<file path="src/rtl/regfile_pkg.sv">
// Shared definitions for the integer register file.
// Holds default widths, the hardwired-zero register index and the register
// word type.
package regfile_pkg;

  localparam int DEF_DATA_WIDTH = 32;
  localparam int DEF_ADDR_WIDTH = 5;

  // x0 always reads zero and silently drops writes
  localparam int ZERO_REG = 0;

  typedef logic [DEF_DATA_WIDTH-1:0] word_t;

endpackage

</file>
<file path="src/rtl/regfile_read_port.sv">
// One asynchronous read port of the register file.
// Selects a register by address, forces x0 and reset to read zero, and, when
// REGFILE_BYPASS_EN is defined, forwards same-cycle write data on an address
// match.
// Ports:
//   reset      - active-high reset; forces data to zero while asserted
//   regs       - flattened register storage from the top
//   addr       - read address
//   reg_write  - write enable of the write port (bypass build only)
//   rd_addr    - write address (bypass build only)
//   write_data - write data (bypass build only)
//   data       - read data
module regfile_read_port
  import regfile_pkg::*;
#(
  parameter int DATA_WIDTH = DEF_DATA_WIDTH,
  parameter int ADDR_WIDTH = DEF_ADDR_WIDTH
) (
  input  logic                                    reset,
  input  logic [2**ADDR_WIDTH-1:0][DATA_WIDTH-1:0] regs,
  input  logic [ADDR_WIDTH-1:0]                   addr,
`ifdef REGFILE_BYPASS_EN
  input  logic                                    reg_write,
  input  logic [ADDR_WIDTH-1:0]                   rd_addr,
  input  logic [DATA_WIDTH-1:0]                   write_data,
`endif
  output logic [DATA_WIDTH-1:0]                   data
);

  always_comb begin
    data = regs[addr];
`ifdef REGFILE_BYPASS_EN
    // x0 is excluded here implicitly by the zero override below
    if (reg_write && (rd_addr == addr)) begin
      data = write_data;
    end
`endif
    if (reset || (addr == ADDR_WIDTH'(ZERO_REG))) begin
      data = '0;
    end
  end

endmodule

</file>
<file path="src/rtl/register_file.sv">
// General-purpose integer register file: two asynchronous read ports and one
// synchronous write port, x0 hardwired to zero.
// Optional feature: define REGFILE_BYPASS_EN for write-through forwarding
// of same-cycle write data to matching read ports.
// Ports:
//   clk        - system clock, writes on rising edge
//   reset      - asynchronous active-high reset, clears all registers
//   reg_write  - write enable
//   rs1_addr   - read port 1 address
//   rs2_addr   - read port 2 address
//   rd_addr    - write address
//   write_data - write data
//   rs1_data   - read port 1 data
//   rs2_data   - read port 2 data
module register_file
  import regfile_pkg::*;
#(
  parameter int DATA_WIDTH = DEF_DATA_WIDTH,
  parameter int ADDR_WIDTH = DEF_ADDR_WIDTH
) (
  input  logic                  clk,
  input  logic                  reset,
  input  logic                  reg_write,
  input  logic [ADDR_WIDTH-1:0] rs1_addr,
  input  logic [ADDR_WIDTH-1:0] rs2_addr,
  input  logic [ADDR_WIDTH-1:0] rd_addr,
  input  logic [DATA_WIDTH-1:0] write_data,
  output logic [DATA_WIDTH-1:0] rs1_data,
  output logic [DATA_WIDTH-1:0] rs2_data
);

  localparam int NUM_REGS = 2**ADDR_WIDTH;

  logic [NUM_REGS-1:0][DATA_WIDTH-1:0] regs;

  always_ff @(posedge clk or posedge reset) begin
    if (reset) begin
      regs <= '0;
    end else if (reg_write && (rd_addr != ADDR_WIDTH'(ZERO_REG))) begin
      regs[rd_addr] <= write_data;
    end
  end

  regfile_read_port #(
    .DATA_WIDTH (DATA_WIDTH),
    .ADDR_WIDTH (ADDR_WIDTH)
  ) u_rs1 (
    .reset      (reset),
    .regs       (regs),
    .addr       (rs1_addr),
`ifdef REGFILE_BYPASS_EN
    .reg_write  (reg_write),
    .rd_addr    (rd_addr),
    .write_data (write_data),
`endif
    .data       (rs1_data)
  );

  regfile_read_port #(
    .DATA_WIDTH (DATA_WIDTH),
    .ADDR_WIDTH (ADDR_WIDTH)
  ) u_rs2 (
    .reset      (reset),
    .regs       (regs),
    .addr       (rs2_addr),
`ifdef REGFILE_BYPASS_EN
    .reg_write  (reg_write),
    .rd_addr    (rd_addr),
    .write_data (write_data),
`endif
    .data       (rs2_data)
  );

endmodule

</file>
<file path="config.mk">
export PLATFORM = asap7
export DESIGN_NAME = register_file
export DESIGN_NICKNAME = d
export VERILOG_FILES = /design/src/rtl/regfile_pkg.sv /design/src/rtl/regfile_read_port.sv /design/src/rtl/register_file.sv
export SDC_FILE = /design/constraint.sdc
export NUM_CORES = 2
export LEC_CHECK = 0
export BUFFER_PORTS_ARGS = -buffer_cell BUFx2_ASAP7_75t_R
export CORE_ASPECT_RATIO = 0.5
export CORE_MARGIN = 1
export CORE_UTILIZATION = 52
export CORNER = BC
export DETAILED_ROUTE_END_ITERATION = 6
export PLACE_DENSITY = 0.7
export SYNTH_ARGS = -nofsm -noshare
export SYNTH_HDL_FRONTEND = slang
export SYNTH_SLANG_ARGS = --single-unit
</file>
<file path="constraint.sdc">
# times in ps, capacitances in fF
create_clock -name clk -period 5200 [get_ports clk]
set_input_delay 1300 -clock clk [delete_from_list [all_inputs] [get_ports clk]]
set_output_delay 1300 -clock clk [all_outputs]
set_load 10 [all_outputs]
</file>
---- Word-level counts from Yosys, hierarchy flattened ----
Cells that the tools add are included.
storage, ports and cells
  logic and storage cells ................. 52
  register bits after elaboration ......... 1024
  input bits .............................. 50
  output and inout bits ................... 64
cells by class
  $lt $le $gt $ge ......................... 4
  reduce and logical (&&, ||, !) cells .... 7
  muxes and demuxes ....................... 9
operator list
  operator                                                    count
  bitwise mux 1024 bit                                        1
  binary-select mux 32 bit (select 5 bit)                     2
  demux 32 bit (select 5 bit)                                 1
  two-way mux 32 bit                                          5
  less-than comparator 5 x 6 -> 1 bit, second input constant  3
  zero test 5 bit                                             2
  >= comparator 5 x 1 -> 1 bit, second input constant         1
  nonzero test 5 bit                                          1
  logical AND 1 bit                                           2
  logical OR 1 bit                                            2

---- Longest topological paths before layout ----
  depth in word-level cells ............... 5
  depth in mapped cells ................... 10
  depth with buffers taken out ............ 6

---- Hierarchy ----
Synthesis repeated with hierarchy kept, for this count alone.
second synthesis, totals
  cells, all modules ...................... 7966
  area total of the unflattened synthesis .. 965.181 um^2
modules (own cells, without submodules)
  module             area each (um^2)  instances  seq. area each (um^2)  cells each
  register_file      642.584           1          376.047                4348
  regfile_read_port  161.299           2          0.000                  1809

---- Worst setup path before layout ----
OpenSTA, ideal clock, no wires.
  path type ............................... input -> output
  start point ............................. input reset
  end point ............................... output rs1_data[12]
  buffers on the path ..................... 1
  data required time ...................... 3900.0 ps
  arrival ................................. 3691.0 ps
  slack ................................... 209.0 ps
  stages on the path ...................... 4
  path through ............................ INVx1 > OA21x2 > BUFx2 > AND3x1
on the way
  cells in the longest elaborated chain, start to end .. 2
RTL lines
  what                RTL line                 text
  from (decl)         register_file.sv:22      input logic reset,
  logical OR 1 bit    regfile_read_port.sv:38  if (reset || (addr == ADDR_WIDTH'(ZERO_REG))) begin
  two-way mux 32 bit  regfile_read_port.sv:38
  to (decl)           register_file.sv:28      output logic [DATA_WIDTH-1:0] rs1_data,
Every way passes these cells.

---- Worst setup path in the final report ----
  start point ............................. input rs2_addr[0]
  end point ............................... output rs2_data[0]
on the way
  cells in the longest elaborated chain, start to end .. 3
  elaborated cells on any way between the ends .. 5
  classes of those cells .................. mux: 3; reduce/logical: 2
RTL lines
  what                                                                          RTL line                                          text
  from (decl)                                                                   register_file.sv:25                               input logic [ADDR_WIDTH-1:0] rs2_addr,
  binary-select mux 32 bit (select 5 bit) or zero test 5 bit (tied branches)    regfile_read_port.sv:31, regfile_read_port.sv:38
  two-way mux 32 bit (implied by the code) or logical OR 1 bit (tied branches)  regfile_read_port.sv:31, regfile_read_port.sv:38
  two-way mux 32 bit *                                                          regfile_read_port.sv:38
  to (decl)                                                                     register_file.sv:29                               output logic [DATA_WIDTH-1:0] rs2_data
Every way passes the cells marked *; elsewhere a longest branch is shown, timed or not. The select of a mux whose other input is x is not followed.

==> impl_metrics.yaml <==
layout:
  top_register: "regs"
  diodes: 0
  reg_top3: "regs: 992 flops"
  area_delta_synth_final_pct: 4.81
  num-nets-final: 7585
  largest_register_ff_count: 992
  drive_above_1_share_pct: 31.9
clock_network:
  cts_root_buffer: "BUFx16f_ASAP7_75t_R"
  worst_skew_pair.late_latency_ps: 76
  tritoncts: "built"
  cts.reportedPaths.clkPinSlew_ps: 18
  cts-buffers-inserted: 48
  hold_buffers: 0
  clockBufferDepth: 3
  deepest_level_of_the_cts_h_tree: 2
  clkSinkCount: 992
  cts.repair.resized: 0
  cts_setup_buffers: 0
die:
  std_cell_rows: 110
  die_area_um2: 1960
  floorplan.die.width_um: 61.6
  floorplan.core_area_um2: 1770
  initial_core_util_pct: 52.2
  number_of_placed_i_o_pins: 114
  die-height_um: 31.8
synthesis:
  netlist.top_cell.by_area: "DFFASRHQNx1_ASAP7_75t_R"
  post_synth_most_frequent_cells: "1,368 x NAND2x1_ASAP7_75t_R, 1,076 x OA21x2_ASAP7_75t_R, 992 x DFFASRHQNx1_ASAP7_75t_R"
  synthCells: 7008
  synth.top_cells.by_area: "DFFASRHQNx1_ASAP7_75t_R 41%, NAND2x1_ASAP7_75t_R 13%, OA21x2_ASAP7_75t_R 12%"
  yosys_warnings: 1
  post_synth_design_cell_area_um2: 923
  synthesis.area_per_instance_um2: 0.132
  synth_top_area_share_pct: 40.7
  synth-seq-area-share_pct: 40.7
  synth.ff_latch_count: 992
  yosysUniqueCellTypes: 34
  asyncSetResetFlopFracSynth_pct: 100
  postSynth.topFlopCell: "DFFASRHQNx1_ASAP7_75t_R"
  synth.most_common_cell: "NAND2x1_ASAP7_75t_R"
drt:
  post_detailed_routing_wire_length_um: 29300
  dr.pass1.iters: 6
  m3_length_um: 13600
  via_count: 74155
  route.detailed.wl_per_inst_um: 3.71
  detail_route.vias_per_cell: 9.38
  detail_route.drc_violations: 0
  dr_wl_m4_um: 5790
  dr.first_iter.drc_count: 2209
  final_antenna_net_count: 0
  wl_m2_um: 9040
power:
  internal_power_w: 0.000658
  share_clk_of_total_power_pct: 26.0
  total_switching_power_w: 0.000303
  pwr-share-seq_pct: 41.8
  p_leak_nw: 520
  netSwitchingFraction_pct: 31.5
  vdd_ir_drop_max_v: 0.000487
  power.density_cell_area_nw_per_um2: 993
  total_power_w: 0.000961
  combPwrFrac_pct: 32.3
sta:
  period_needed_ps: 3116
  worst_pin_slew_ps: 353
  max-slew-margin-rel_pct: -10.4
  report.final.setup_viol: 0
  clock_skew_ps: 0
  timing.final.max_slew_violations: 78
  setup_tns_ps: 0
  rsz_0062_raised_after_global_routing: "false"
  fmaxAchievable_mhz: 321
  hold_viol_final: 0
  final_min_period_over_clock_period_pct: 59.9
global_routing:
  first_global_vias: 60121
  global_route_wire_length_before_repair_um: 40500
  grt_max_degree: 151
  grt.total_usage_pct: 17.3
  grt-ovfl-total: 0
worst_setup_path:
  timing.critical_path.to_type: "primary output"
  cp-start-kind: "input pin"
  critical_path_class: "in2out"
  cp_max_fo: 131
  cp_data_arrival_time_ps: 1816
  r2r_cells: 2
  cp.required_ps: 3900
outcome:
  outcome: "finished, violations left"
  failed_checks: "slew limit"
place:
  finalWeightedCongestion: 0.597
  detailed_place_hpwl_um: 16400
  buffer_ports.inserted: 113
worst_hold_path:
  min_path_type: "reg2reg"
  hold_path_stages: 2
job:
  drv.max_cap_violation_count: 0
-- worst max-delay path: stages --
cell and delay [ps]:
BUFx8_ASAP7_75t_R 23, BUFx3_ASAP7_75t_R 60, BUFx6f_ASAP7_75t_R 48, OR3x1_ASAP7_75t_R 61, BUFx3_ASAP7_75t_R 43, OAI21x1_ASAP7_75t_R 23
AO21x1_ASAP7_75t_R 15, AO32x1_ASAP7_75t_R 20, OA211x2_ASAP7_75t_R 28, BUFx2_ASAP7_75t_R 31
-- per-layer routing --
layer  GRT usage [%]  vias to the layer above  part of all wire [%]
M7            0.0914                        -                 0.061
M6             0.302                        2                  0.25
M5              2.99                       28                   2.9
M4              7.33                      625                    20
M3              33.9                     7832                    46
M2              40.6                    41655                    31
M1                 -                    24013                     -
-- placed cells by master (no fill, tap or decap), types with 103 or more instances in the layout --
master                   synthesis  final
INVx1_ASAP7_75t_R              478    475
NAND2x1_ASAP7_75t_R           1368   1349
DFFASRHQNx1_ASAP7_75t_R        992    992
TIEHIx1_ASAP7_75t_R              1    992
OA21x2_ASAP7_75t_R            1076   1076
OA211x2_ASAP7_75t_R            677    677
OR3x1_ASAP7_75t_R              164    164
AOI22x1_ASAP7_75t_R            103    103
BUFx2_ASAP7_75t_R              644    113
AO21x1_ASAP7_75t_R             690    690
AND2x2_ASAP7_75t_R             281    280
-- final cells by class --
| type | count | area, um^2 |
|---|---|---|
| multi-input combinational | 4808 | 473 |
| clock inverter | 12 | 0.991 |
| tie | 992 | 43.4 |
| tap | 332 | 9.68 |
| inverter | 483 | 21.4 |
| timing repair buffer | 210 | 18.9 |
| sequential | 992 | 376 |
| clock buffer | 73 | 24.9 |
| fill | 9502 | 801 |
-- cells by family after synthesis --
kind of cell           after synthesis  synth area share, %
AND/OR/NAND/NOR                   2108                 20.2
other                                1              0.00474
AO/OA/AOI/OAI                     2700                 30.8
buffers and inverters             1207                 8.27
flip-flops                         992                 40.7
-- path summary, 6_finish.rpt --
kind	to	from	slack [ps]
worst min-delay path	regs[637]	regs[637]	48
worst min register to register	regs[637]	regs[637]	48
min in group asynchronous	regs[738]	reset	1232
worst max register to register	regs[639]	regs[639]	5097
worst max-delay path	rs2_data[0]	rs2_addr[0]	2084
max in group asynchronous	regs[478]	reset	3672
-- power groups by stage --
stage | registers, W | logic, W | clock network [W]
detailed placement | 0.000407 | 0.000304 | 0
finish | 0.000401 | 0.000310 | 0.000249
global route | 0.000404 | 0.000320 | 0.000255
floorplan | 0.000433 | 0.000277 | 0
global placement | 0.000407 | 0.000302 | 0
CTS | 0.000401 | 0.000305 | 0.000247
-- through the flow --
step / hold slack [ps] / std cells / area [um^2] / util, % / worst slack [ps]
global placement: 47.8 / 7815 / 941 / 53.2 / 2180
floorplan: 46.9 / 7999 / 967 / - / 209
detailed placement: 47.7 / 7816 / 942 / 53.2 / 2177
global route: 49.2 / 7902 / 968 / 54.7 / 2105
finish: 48.3 / 7902 / 968 / 54.7 / 2084
CTS: 48.4 / 7901 / 968 / 54.7 / 2179
No activity file was read; power rests on OpenSTA's default activity.
